**src/rtl/mips_debug_ctrl.sv**
```systemverilog
// Byte-stream debug controller for top_mips: program load, run/step,
// and post-run streaming of the pipeline latch snapshot and cycle count.
module mips_debug_ctrl #(
   parameter int LEN     = 32,
   parameter int NB_ADDR = 8,
   parameter int NB_DUMP = 453,
   parameter int NB_CYC  = 32
) (
   input  logic               i_clk,
   input  logic               i_rst,
   input  logic [7:0]         i_rx_data,
   input  logic               i_rx_valid,
   output logic               o_rx_ready,
   output logic [7:0]         o_tx_data,
   output logic               o_tx_valid,
   input  logic               i_tx_ready,
   output logic               o_mips_en,
   output logic               o_mips_rst,
   output logic               o_imem_we,
   output logic [NB_ADDR-1:0] o_imem_addr,
   output logic [LEN-1:0]     o_imem_data,
   input  logic               i_halt,
   input  logic [NB_DUMP-1:0] i_dump
);

   localparam int NBW = LEN / 8;
   localparam int NBC = NB_CYC / 8;
   localparam int NBD = (NB_DUMP + 7) / 8;
   localparam int NBT = NBC + NBD;
   localparam int BW  = $clog2(NBW + 1);
   localparam int TW  = $clog2(NBT + 1);

   typedef enum logic [2:0] {
      IDLE, LOAD_LEN, LOAD_WORD, RUN, STEP, DUMP
   } state_t;

   state_t               state_q, state_d;
   logic [LEN-1:0]       word_q, word_d;
   logic [BW-1:0]        bcnt_q, bcnt_d;
   logic [7:0]           left_q, left_d;
   logic [NB_ADDR-1:0]   addr_q, addr_d;
   logic [NB_ADDR-1:0]   waddr_q, waddr_d;
   logic                 we_q, we_d;
   logic                 rstp_q, rstp_d;
   logic [NB_CYC-1:0]    cyc_q, cyc_d;
   logic [8*NBT-1:0]     snap_q, snap_d;
   logic                 snapd_q, snapd_d;
   logic [TW-1:0]        tcnt_q, tcnt_d;

   logic                 rx_acc;
   logic                 tx_acc;
   logic [8*NBD-1:0]     dpad;
   logic [NB_CYC-1:0]    crev;

   always_ff @(posedge i_clk) begin
      if (i_rst) begin
         state_q <= IDLE;
         word_q  <= '0;
         bcnt_q  <= '0;
         left_q  <= '0;
         addr_q  <= '0;
         waddr_q <= '0;
         we_q    <= 1'b0;
         rstp_q  <= 1'b0;
         cyc_q   <= '0;
         snap_q  <= '0;
         snapd_q <= 1'b0;
         tcnt_q  <= '0;
      end else begin
         state_q <= state_d;
         word_q  <= word_d;
         bcnt_q  <= bcnt_d;
         left_q  <= left_d;
         addr_q  <= addr_d;
         waddr_q <= waddr_d;
         we_q    <= we_d;
         rstp_q  <= rstp_d;
         cyc_q   <= cyc_d;
         snap_q  <= snap_d;
         snapd_q <= snapd_d;
         tcnt_q  <= tcnt_d;
      end
   end

   always_comb begin
      state_d = state_q;
      word_d  = word_q;
      bcnt_d  = bcnt_q;
      left_d  = left_q;
      addr_d  = addr_q;
      waddr_d = waddr_q;
      we_d    = 1'b0;
      rstp_d  = 1'b0;
      cyc_d   = cyc_q;
      snap_d  = snap_q;
      snapd_d = snapd_q;
      tcnt_d  = tcnt_q;

      o_rx_ready = ~i_rst & ((state_q == IDLE) |
                             (state_q == LOAD_LEN) |
                             (state_q == LOAD_WORD));
      o_tx_valid = ~i_rst & (state_q == DUMP) & snapd_q;
      o_mips_en  = ~i_rst & (((state_q == RUN) & ~i_halt) |
                             (state_q == STEP));
      rx_acc = i_rx_valid & o_rx_ready;
      tx_acc = o_tx_valid & i_tx_ready;

      // Counter goes out MSB byte first, so byte-reverse it into slot 0..NBC-1
      dpad = '0;
      dpad[NB_DUMP-1:0] = i_dump;
      crev = '0;
      for (int i = 0; i < NBC; i++) begin
         crev[8*i +: 8] = cyc_q[8*(NBC-1-i) +: 8];
      end

      if (o_mips_en && (cyc_q != '1)) begin
         cyc_d = cyc_q + NB_CYC'(1);
      end

      unique case (state_q)
         IDLE: begin
            if (rx_acc) begin
               case (i_rx_data)
                  8'h01:   state_d = LOAD_LEN;
                  8'h02:   state_d = RUN;
                  8'h03:   state_d = STEP;
                  8'h04:   state_d = DUMP;
                  default: state_d = IDLE;
               endcase
            end
         end
         LOAD_LEN: begin
            if (rx_acc) begin
               if (i_rx_data == 8'd0) begin
                  state_d = IDLE;
               end else begin
                  left_d  = i_rx_data;
                  addr_d  = '0;
                  bcnt_d  = '0;
                  state_d = LOAD_WORD;
               end
            end
         end
         LOAD_WORD: begin
            if (rx_acc) begin
               word_d = LEN'({word_q, i_rx_data});
               if (bcnt_q == BW'(NBW - 1)) begin
                  bcnt_d  = '0;
                  we_d    = 1'b1;
                  waddr_d = addr_q;
                  addr_d  = addr_q + NB_ADDR'(1);
                  left_d  = left_q - 8'd1;
                  if (left_q == 8'd1) begin
                     rstp_d  = 1'b1;
                     cyc_d   = '0;
                     state_d = IDLE;
                  end
               end else begin
                  bcnt_d = bcnt_q + BW'(1);
               end
            end
         end
         RUN: begin
            if (i_halt) state_d = DUMP;
         end
         STEP: begin
            state_d = DUMP;
         end
         DUMP: begin
            if (!snapd_q) begin
               snap_d  = {dpad, crev};
               snapd_d = 1'b1;
               tcnt_d  = '0;
            end else if (tx_acc) begin
               snap_d = snap_q >> 8;
               tcnt_d = tcnt_q + TW'(1);
               if (tcnt_q == TW'(NBT - 1)) begin
                  snapd_d = 1'b0;
                  state_d = IDLE;
               end
            end
         end
         default: state_d = IDLE;
      endcase
   end

   assign o_tx_data   = snap_q[7:0];
   assign o_mips_rst  = i_rst | rstp_q;
   assign o_imem_we   = we_q & ~i_rst;
   assign o_imem_addr = waddr_q;
   assign o_imem_data = word_q;

endmodule

```
**config.mk**
```make
export PLATFORM = asap7
export DESIGN_NAME = mips_debug_ctrl
export DESIGN_NICKNAME = d
export VERILOG_FILES = /design/src/rtl/mips_debug_ctrl.sv
export SDC_FILE = /design/constraint.sdc
export NUM_CORES = 1
export LEC_CHECK = 0
export ABC_AREA = 0
export BUFFER_PORTS_ARGS = -buffer_cell BUFx2_ASAP7_75t_R
export CORE_ASPECT_RATIO = 0.75
export CORE_MARGIN = 1.5
export CORE_UTILIZATION = 25
export CORNER = BC
export DETAILED_ROUTE_END_ITERATION = 8
export PLACE_DENSITY = 0.49
export SLEW_MARGIN = 20
export SYNTH_ARGS = -nofsm -noshare
export SYNTH_HDL_FRONTEND = slang
export SYNTH_SLANG_ARGS = --single-unit
```
**constraint.sdc**
```tcl
# times in ps, capacitances in fF
create_clock -name i_clk -period 340 [get_ports i_clk]
set_clock_uncertainty 20 [all_clocks]
set_input_delay 0 -clock i_clk [delete_from_list [all_inputs] [get_ports i_clk]]
set_output_delay 0 -clock i_clk [all_outputs]
set_load 10 [all_outputs]
```
**asap7_excerpts/config.mk**
```make
# From asap7/config.mk (excerpt)
# The design's config.mk overrides what is set with ?=.
export DONT_USE_CELLS          = *x1p*_ASAP7* *xp*_ASAP7*
export DONT_USE_CELLS          += SDF* ICG*
export IO_PLACER_H             ?= M4
export IO_PLACER_V             ?= M5
export MIN_ROUTING_LAYER       ?= M2
export MIN_CLK_ROUTING_LAYER   ?= M4
export MAX_ROUTING_LAYER       ?= M7
```
**asap7_excerpts/tech.lef**
```lef
# From asap7/lef/asap7_tech_1x_201209.lef (excerpt)
LAYER M2
  TYPE ROUTING ;
  DIRECTION HORIZONTAL ;
  WIDTH 0.018 ;
  PITCH 0.045 0.036 ;
END M2
LAYER M3
  TYPE ROUTING ;
  DIRECTION VERTICAL ;
  PITCH 0.036 ;
  WIDTH 0.018 ;
END M3
LAYER M4
  TYPE ROUTING ;
  DIRECTION HORIZONTAL ;
  PITCH 0.048 ;
  WIDTH 0.024 ;
END M4
LAYER M5
  TYPE ROUTING ;
  DIRECTION VERTICAL ;
  PITCH 0.048 ;
  WIDTH 0.024 ;
END M5
LAYER M6
  TYPE ROUTING ;
  DIRECTION HORIZONTAL ;
  PITCH 0.064 ;
  WIDTH 0.032 ;
END M6
LAYER M7
  TYPE ROUTING ;
  DIRECTION VERTICAL ;
  PITCH 0.064 ;
  WIDTH 0.032 ;
  TYPE ROUTING ;
  DIRECTION VERTICAL ;
END M7
# From asap7/lef/asap7sc7p5t_28_R_1x_220121a.lef (excerpt)
SITE asap7sc7p5t
  CLASS CORE ;
  SIZE 0.054 BY 0.270 ;
END asap7sc7p5t
```
**asap7_excerpts/setRC.tcl**
```tcl
# From asap7/setRC.tcl (excerpt)
# kohm/um and fF/um, for estimates until the routed wires are extracted.
set_layer_rc -layer M2 -resistance 4.62311E-02 -capacitance 1.84542E-01
set_layer_rc -layer M3 -resistance 3.63251E-02 -capacitance 1.53955E-01
set_layer_rc -layer M4 -resistance 2.03083E-02 -capacitance 1.89434E-01
set_layer_rc -layer M5 -resistance 1.93005E-02 -capacitance 1.71593E-01
set_layer_rc -layer M6 -resistance 1.18619E-02 -capacitance 1.76146E-01
set_layer_rc -layer M7 -resistance 1.25311E-02 -capacitance 1.47030E-01
set_wire_rc -signal -resistance 3.23151E-02 -capacitance 1.73323E-01
set_wire_rc -clock -resistance 5.13971E-02 -capacitance 1.44549E-01
```
**asap7_excerpts/cells.lib**
```liberty
/* Parts of the Liberty data used for synthesis and timing (excerpt, values as in the source).
   Cells: for some kinds of gate, the type with the most instances after synthesis. It also covers
   part of the worst setup path after layout. Delay tables are given for some arcs of that path, cut
   to the rows and columns near its slews and loads. Of an arc's conditions, only those that set its
   delay on the path are kept. The other tables are samples, cut to their first index points. All
   files have the units and conditions of the first. Everything else is left out. */
/* asap7/lib/NLDM/asap7sc7p5t_AO_RVT_FF_nldm_211120.lib.gz */
library (asap7sc7p5t_AO_RVT_FF_nldm_211120) {
  delay_model : table_lookup;
  capacitive_load_unit (1,ff);
  leakage_power_unit : "1pW";
  time_unit : "1ps";
  voltage_unit : "1V";
  input_threshold_pct_fall : 50;
  input_threshold_pct_rise : 50;
  nom_temperature : 0;
  nom_voltage : 0.77;
  output_threshold_pct_fall : 50;
  output_threshold_pct_rise : 50;
  slew_lower_threshold_pct_fall : 10;
  slew_lower_threshold_pct_rise : 10;
  slew_upper_threshold_pct_fall : 90;
  slew_upper_threshold_pct_rise : 90;
  operating_conditions (PVT_0P77V_0C) {
    process : 1;
    temperature : 0;
    voltage : 0.77;
  }
  lu_table_template (delay_template_7x7_x1) {
    variable_1 : input_net_transition;
    variable_2 : total_output_net_capacitance;
  }
  cell (AOI211x1_ASAP7_75t_R) {
    area : 0.17496;
    leakage_power () {
      value : 49.4074;
    }
    pin (Y) {
      direction : output;
      function : "(!A1 * !B * !C) + (!A2 * !B * !C)";
      timing () {
        related_pin : "B";
        timing_sense : negative_unate;
        timing_type : combinational;
        when : "(!A1 * A2 * !C)";
        cell_fall (delay_template_7x7_x1) {
          index_1 ("5, 10");
          index_2 ("0.72, 1.44, 2.88");
          values ( \
            "6.54906, 8.30871, 11.7355", \
            "8.09396, 9.86091, 13.2801" \
          );
        }
      }
    }
    pin (A1) {
      direction : input;
      capacitance : 0.91577;
    }
    pin (A2) {
      direction : input;
      capacitance : 0.997;
    }
    pin (B) {
      direction : input;
      capacitance : 0.975073;
    }
    pin (C) {
      direction : input;
      capacitance : 1.05968;
    }
  }
}
/* asap7/lib/NLDM/asap7sc7p5t_INVBUF_RVT_FF_nldm_220122.lib.gz */
library (asap7sc7p5t_INVBUF_RVT_FF_nldm_211120) {
  lu_table_template (delay_template_7x7_x1) {
    variable_1 : input_net_transition;
    variable_2 : total_output_net_capacitance;
  }
  cell (BUFx2_ASAP7_75t_R) {
    area : 0.0729;
    leakage_power () {
      value : 86.9786;
    }
    pin (Y) {
      direction : output;
      function : "A";
      timing () {
        related_pin : "A";
        timing_sense : positive_unate;
        timing_type : combinational;
        cell_rise (delay_template_7x7_x1) {
          index_1 ("10, 20, 40, 80");
          index_2 ("1.44, 2.88");
          values ( \
            "14.375, 16.6819", \
            "17.1077, 19.4002", \
            "20.8177, 23.184", \
            "25.6039, 28.1015" \
          );
        }
        cell_fall (delay_template_7x7_x1) {
          index_1 ("10, 20, 40");
          index_2 ("1.44, 2.88, 5.76");
          values ( \
            "15.033, 17.2451, 21.0313", \
            "18.1586, 20.3794, 24.1683", \
            "22.9131, 25.2633, 29.1814" \
          );
        }
      }
    }
    pin (A) {
      direction : input;
      capacitance : 0.577042;
    }
  }
  cell (BUFx6f_ASAP7_75t_R) {
    area : 0.1458;
    pin (Y) {
      direction : output;
      function : "A";
      timing () {
        related_pin : "A";
        timing_sense : positive_unate;
        timing_type : combinational;
        cell_fall (delay_template_7x7_x1) {
          index_1 ("40, 80, 160");
          index_2 ("23.04, 46.08, 92.16");
          values ( \
            "30.38, 39.6808, 57.9089", \
            "37.1106, 46.4456, 64.7215", \
            "46.4533, 55.8543, 74.0139" \
          );
        }
      }
    }
    pin (A) {
      direction : input;
      capacitance : 1.33316;
    }
  }
}
/* asap7/lib/NLDM/asap7sc7p5t_OA_RVT_FF_nldm_211120.lib.gz */
library (asap7sc7p5t_OA_RVT_FF_nldm_211120) {
  lu_table_template (delay_template_7x7_x1) {
    variable_1 : input_net_transition;
    variable_2 : total_output_net_capacitance;
  }
  cell (OA211x2_ASAP7_75t_R) {
    area : 0.11664;
    leakage_power () {
      value : 109.87;
    }
    pin (Y) {
      direction : output;
      function : "(A1 * B * C) + (A2 * B * C)";
      timing () {
        related_pin : "C";
        timing_sense : positive_unate;
        timing_type : combinational;
        when : "(A1 * !A2 * B)";
        cell_rise (delay_template_7x7_x1) {
          index_1 ("5, 10");
          index_2 ("1.44, 2.88, 5.76");
          values ( \
            "20.1835, 23.0649, 27.8431", \
            "20.9652, 23.8461, 28.6242" \
          );
        }
      }
    }
    pin (A1) {
      direction : input;
      capacitance : 0.541166;
    }
    pin (A2) {
      direction : input;
      capacitance : 0.570419;
    }
    pin (B) {
      direction : input;
      capacitance : 0.437017;
    }
    pin (C) {
      direction : input;
      capacitance : 0.447261;
    }
  }
}
/* asap7/lib/NLDM/asap7sc7p5t_SIMPLE_RVT_FF_nldm_211120.lib.gz */
library (asap7sc7p5t_SIMPLE_RVT_FF_nldm_250407) {
  lu_table_template (delay_template_7x7) {
    variable_1 : input_net_transition;
    variable_2 : total_output_net_capacitance;
  }
  cell (NAND2x1_ASAP7_75t_R) {
    area : 0.08748;
    cell_leakage_power : 73.0228;
    leakage_power () {
      value : 73.0228;
    }
    pin (Y) {
      direction : output;
      function : "(!A) + (!B)";
      timing () {
        related_pin : "A";
        timing_sense : negative_unate;
        timing_type : combinational;
        cell_rise (delay_template_7x7) {
          index_1 ("80, 160, 320");
          index_2 ("0.72, 1.44, 2.88");
          values ( \
            "22.6271, 26.6672, 33.6571", \
            "31.9254, 37.2873, 46.4897", \
            "47.13, 54.009, 65.6682" \
          );
        }
      }
    }
    pin (A) {
      direction : input;
      capacitance : 1.07898;
    }
    pin (B) {
      direction : input;
      capacitance : 1.08055;
    }
  }
}
/* asap7/lib/NLDM/asap7sc7p5t_SEQ_RVT_FF_nldm_220123.lib */
library (asap7sc7p5t_SEQ_RVT_FF_nldm_220123) {
  lu_table_template (delay_template_7x7) {
    variable_1 : input_net_transition;
    variable_2 : total_output_net_capacitance;
  }
  power_lut_template (passive_power_template_7x1) {
    variable_1 : input_transition_time;
  }
  cell (DFFHQNx1_ASAP7_75t_R) {
    area : 0.2916;
    leakage_power () {
      value : 150.698;
    }
    pin (QN) {
      direction : output;
      function : "IQN";
    }
    pin (CLK) {
      direction : input;
      capacitance : 0.52201;
      internal_power () {
        when : "(!D * !QN)";
        fall_power (passive_power_template_7x1) {
          index_1 ("5, 10");
          values ( \
            "0.729938, 0.724046" \
          );
        }
      }
    }
    pin (D) {
      direction : input;
      capacitance : 0.62135;
    }
    ff (IQN,IQNN) {
      clocked_on : "CLK";
      next_state : "!D";
    }
  }
  cell (DFFHQNx3_ASAP7_75t_R) {
    area : 0.32076;
    pin (QN) {
      direction : output;
      function : "IQN";
      timing () {
        related_pin : "CLK";
        timing_sense : non_unate;
        timing_type : rising_edge;
        cell_fall (delay_template_7x7) {
          index_1 ("5, 10, 20");
          index_2 ("5.76, 11.52, 23.04, 46.08");
          values ( \
            "54.5272, 62.8761, 75.4784, 96.2935", \
            "56.0784, 64.429, 77.0307, 97.8487", \
            "58.8273, 67.1793, 79.7628, 100.596" \
          );
        }
      }
    }
    pin (CLK) {
      direction : input;
      capacitance : 0.522174;
    }
    pin (D) {
      direction : input;
      capacitance : 0.621641;
    }
    ff (IQN,IQNN) {
      clocked_on : "CLK";
      next_state : "!D";
    }
  }
}
```
Cells and area after synthesis, for the excerpt's cell types
Instances and area: DFFHQNx1 (count 588, area 171.461 µm²); OA211x2 (count 528, area 61.586 µm²); AOI211x1 (count 480, area 83.981 µm²); NAND2x1 (count 466, area 40.766 µm²); BUFx2 (count 318, area 23.182 µm²); BUFx6f (count 3, area 0.437 µm²); other types (25) (count 424, area 37.062 µm²); total (count 2807, area 418.475 µm²).

Cell delays on the worst setup path of the routed design
With extracted wires. A load is pins plus wire; the timer also models wire resistance, so a delay can differ from the table's value at that load.

Path type: register -> register. Clock arrival at the launching flip-flop: 69.5 ps.

Arcs: DFFHQNx3 (pins CLK->QN, transitions rise->fall, input wire delay 0.0 ps, input transition 15.6 ps, fanout 9, output load 14.34 fF, cell delay 66.7 ps); BUFx6f (pins A->Y, transitions fall->fall, input wire delay 0.6 ps, input transition 47.1 ps, fanout 19, output load 24.30 fF, cell delay 27.2 ps); BUFx24 (pins A->Y, transitions fall->fall, input wire delay 16.1 ps, input transition 55.8 ps, fanout 111, output load 108.45 fF, cell delay 34.8 ps); NAND2x1 (pins A->Y, transitions fall->rise, input wire delay 94.4 ps, input transition 298.8 ps, fanout 1, output load 0.59 fF, cell delay 43.9 ps); BUFx2 (pins A->Y, transitions rise->rise, input wire delay 0.0 ps, input transition 42.7 ps, fanout 1, output load 0.52 fF, cell delay 19.6 ps); OA211x2 (pins C->Y, transitions rise->rise, input wire delay 0.0 ps, input transition 6.2 ps, fanout 1, output load 0.79 fF, cell delay 19.1 ps); BUFx2 (pins A->Y, transitions rise->rise, input wire delay 0.1 ps, input transition 14.7 ps, fanout 1, output load 1.32 fF, cell delay 15.4 ps); AOI211x1 (pins B->Y, transitions rise->fall, input wire delay 0.2 ps, input transition 7.4 ps, fanout 1, output load 0.84 fF, cell delay 7.6 ps); BUFx2 (pins A->Y, transitions fall->fall, input wire delay 0.1 ps, input transition 35.3 ps, fanout 1, output load 0.70 fF, cell delay 20.6 ps).

Data arrival time: 435.9 ps. Data required time: 385.6 ps. Slack: -50.3 ps.

==> flow_summary.json <==
{
  "yosys-top-cells-count": "DFFHQNx1 (588), OA211x2 (528), AOI211x1 (480)",
  "synth.most_common_cell": "DFFHQNx1",
  "synthToLayoutAreaGrowth_pct": 39.22,
  "io-pin-count": 519,
  "critPathRequiredTime_ps": 386,
  "yosysSeqAreaShare_pct": 40.97,
  "io_buffers": 518,
  "htreeDepth": 2,
  "peakVddDrop_v": 0.004817,
  "violations": "negative hold slack, negative setup slack",
  "critPathBufInv": 5,
  "max-clock-path-buffers": 3,
  "r2r_slack_ps": -50,
  "drtIter0Drc": 957,
  "viasPerCell": 7.049,
  "synth_fp_nets": 3273,
  "worstHoldPathType": "primary input to register",
  "die_area_sq_um": 1931,
  "ant_nets": 0,
  "hold_start": "i_dump[79]",
  "p_leak_nw": 361.7,
  "routed_wl_mm": 12.75,
  "max_stage_delay_ps": 67,
  "fin_util_pct": 35.17,
  "grt_use_total_pct": 7.362,
  "dr.pass1.iters": 4,
  "switching_power_mw": 1.242,
  "crit_type": "register to register",
  "gr-total-overflow": 0,
  "async_reset_ff_share_pct": 0,
  "place_congestion": 0.5462,
  "synth_top_area_share_pct": 40.97,
  "place_area_sq_um": 451.3,
  "fin_setup_tns_ps": -1488,
  "synth.area.top_cells": "DFFHQNx1 (41%), AOI211x1 (20%), OA211x2 (15%)",
  "postCtsSetupBuffers": 0,
  "worstReg2RegStart": "snapd_q$_SDFFE_PP0P_",
  "fp.dieH_um": 38.43,
  "synth_seq_cells": 588,
  "finalPower_mw": 5.734,
  "start_kind": "register",
  "cp.arrival_ps": 436,
  "core-area_sq_um": 1657,
  "rows": 130,
  "pwr-share-comb_pct": 9.3,
  "multi_input_area_sq_um": 219.8,
  "period_share_pct": 114.8,
  "nFillCells": 7708,
  "postLayoutCellArea_sq_um": 582.6,
  "slew_headroom_pct": 3.777,
  "p_clk_share_pct": 45.3,
  "crit_fanout": 111,
  "syn_inst": 2807,
  "status": "complete, but fails checks",
  "crit_slowest_cell": "DFFHQNx3",
  "min_to": "snap_q[111]$_SDFFE_PP0P_",
  "whs_ps": -60.63,
  "syn_area_sq_um": 418.5,
  "via_count": 35280,
  "seqPwrFrac_pct": 45.4,
  "drive_gt1_share_pct": 60.44,
  "rsz0062_at_grt": "true",
  "start_util_pct": 25.26,
  "critPathCaptureType": "register",
  "r2r_end": "snap_q[187]$_SDFFE_PP0P_",
  "setup_viol": 40,
  "dp_hpwl_mm": 8.539,
  "internal_power_mw": 4.492,
  "cts_tree": "built",
  "drc": 0,
  "diodes": 0,
  "synth.distinct_cells": 31,
  "grt_max_degree": 112,
  "ys_warn_count": 1,
  "grt_pass1_vias": 29770,
  "wire_per_inst_um": 2.547,
  "worst_slack_ps": -50.31,
  "netSwitchingFraction_pct": 21.66,
  "grt_pass1_wl_mm": 17.96,
  "clkLatencyLatePin_ps": 71,
  "cts_buffers": 34,
  "root_buffer": "BUFx16f",
  "drv_cap": 0,
  "report.final.hold_viol_count": 412,
  "die_x_um": 50.24,
  "layout_min_cycle_time_ps": 390.3,
  "seq_area_sq_um": 171.5,
  "drv_slew": 0,
  "synth_top_area_cell": "DFFHQNx1",
  "reg2reg_depth": 8,
  "hold-path-cell-count": 4,
  "power_density_nw_per_um2": 9842,
  "crit_family": "buffers and inverters",
  "crit_chain": "BUFx6f, BUFx24, NAND2x1, BUFx2, OA211x2, BUFx2, AOI211x1, BUFx2",
  "clkSinkCount": 588,
  "synthFlopType": "DFFHQNx1",
  "crit_top_cell": "BUFx2",
  "path_clk_slew_ps": 16,
  "max_freq_mhz": 2562,
  "synth.avg_cell_area_sq_um": 0.1491,
  "tightest_slew_ps": 307.9,
  "nNetsFinal": 5121
}
==> kinds of logic (layout without fill, tap and decap cells) <==
family	count (synthesis)	count (layout)	share of synthesized area, %
buf+inv	411	2283	6.585
xor+xnor	8	8	0.3066
flops	588	588	40.97
simple gates	654	654	13.95
compound gates	1146	1146	38.19
==> worst max-delay path by stage <==
stage	cells past startpoint	start	slack (ps)	endpoint
final	8	snapd_q$_SDFFE_PP0P_	-50	snap_q[187]$_SDFFE_PP0P_
after global routing	8	snapd_q$_SDFFE_PP0P_	-16	snap_q[237]$_SDFFE_PP0P_
after CTS	8	state_q[2]$_SDFFE_PP0P_	18	snap_q[157]$_SDFFE_PP0P_
after detailed placement	7	i_rst	42	o_imem_data[21]$_SDFFE_PP0P_
after global placement	7	i_rst	40	o_imem_data[28]$_SDFFE_PP0P_
after floorplan	8	cyc_q[0]$_SDFF_PP0_	73	cyc_q[19]$_SDFF_PP0_
==> cell usage in the layout (no fill, tap or decap), types with 2 or more instances in the layout <==
cell type	n
AND2x2	28
AND3x1	28
AND4x1	5
AND5x1	4
AO21x1	68
AO22x1	2
AO32x1	15
AOI211x1	480
AOI21x1	9
AOI221x1	2
BUFx12	2
BUFx16f	5
BUFx2	2056
BUFx24	35
BUFx3	52
BUFx4f	6
BUFx6f	27
DFFHQNx1	587
INVx1	90
INVx3	5
NAND2x1	461
NAND2x2	5
NOR2x1	17
NOR3x1	5
OA211x2	528
OA21x2	15
OAI21x1	25
OR2x2	46
OR3x1	24
OR4x1	21
OR5x1	7
XOR2x2	7
==> layer usage <==
layer | wire length, um | GRT usage (%) | vias up
M7 | 0 | 0 | -
M6 | 0 | 0 | 0
M5 | 642 | 2.474 | 0
M4 | 769 | 2.133 | 412
M3 | 6057 | 13.99 | 1398
M2 | 5280 | 17.44 | 19400
M1 | - | - | 14070
==> through the flow <==
step                cells  setup WS, ps  hold WS, ps
floorplan            2807         72.57       -8.924
global placement     3411         40.14        4.556
detailed placement   3411         42.15        4.424
CTS                  4169         18.32       -73.16
global route         5005        -15.81       -64.40
finish               5005        -50.31       -60.63
==> worst register-to-register path, stage by stage, from the launching register on <==
cell      delay, ps
DFFHQNx3         67
BUFx6f           28
BUFx24           51
NAND2x1         138
BUFx2            20
OA211x2          19
BUFx2            15
AOI211x1          8
BUFx2            21
==> power by group through the flow <==
stage / Combinational, mW / Clock, mW / Sequential [mW]
floorplan: 0.131 / 0 / 2.69
global placement: 0.299 / 0 / 2.69
CTS: 0.405 / 2.64 / 2.61
global route: 0.560 / 2.71 / 2.60
finish: 0.535 / 2.59 / 2.60
detailed placement: 0.299 / 0 / 2.69
==> sequential cells by signal, indices dropped and copies added, names as in the netlist, 3 cells and up <==
signal       cells
snap_q         485
cyc_q           32
o_imem_data     32
addr_q           8
left_q           8
o_imem_addr      8
tcnt_q           6
bcnt_q           3
state_q          3
==> cell type report <==
| class | count | share of cell area (%) |
|---|---|---|
| Clock buffer | 51 | 3.071 |
| Clock inverter | 9 | 0.2202 |
| Inverter | 90 | 0.6757 |
| Multi-Input combinational cell | 1808 | 37.72 |
| Sequential cell | 588 | 29.44 |
| Tap cell | 326 | 1.632 |
| Timing Repair Buffer | 2133 | 27.25 |
==> timing repair <==
item                                    in CTS  in global routing
hold endpoints to repair                   587                519
gates resized for setup                      0                  7
hold buffers                               698                836
endpoints found under the setup margin       0                 19
(Power assumes the default switching activity.)
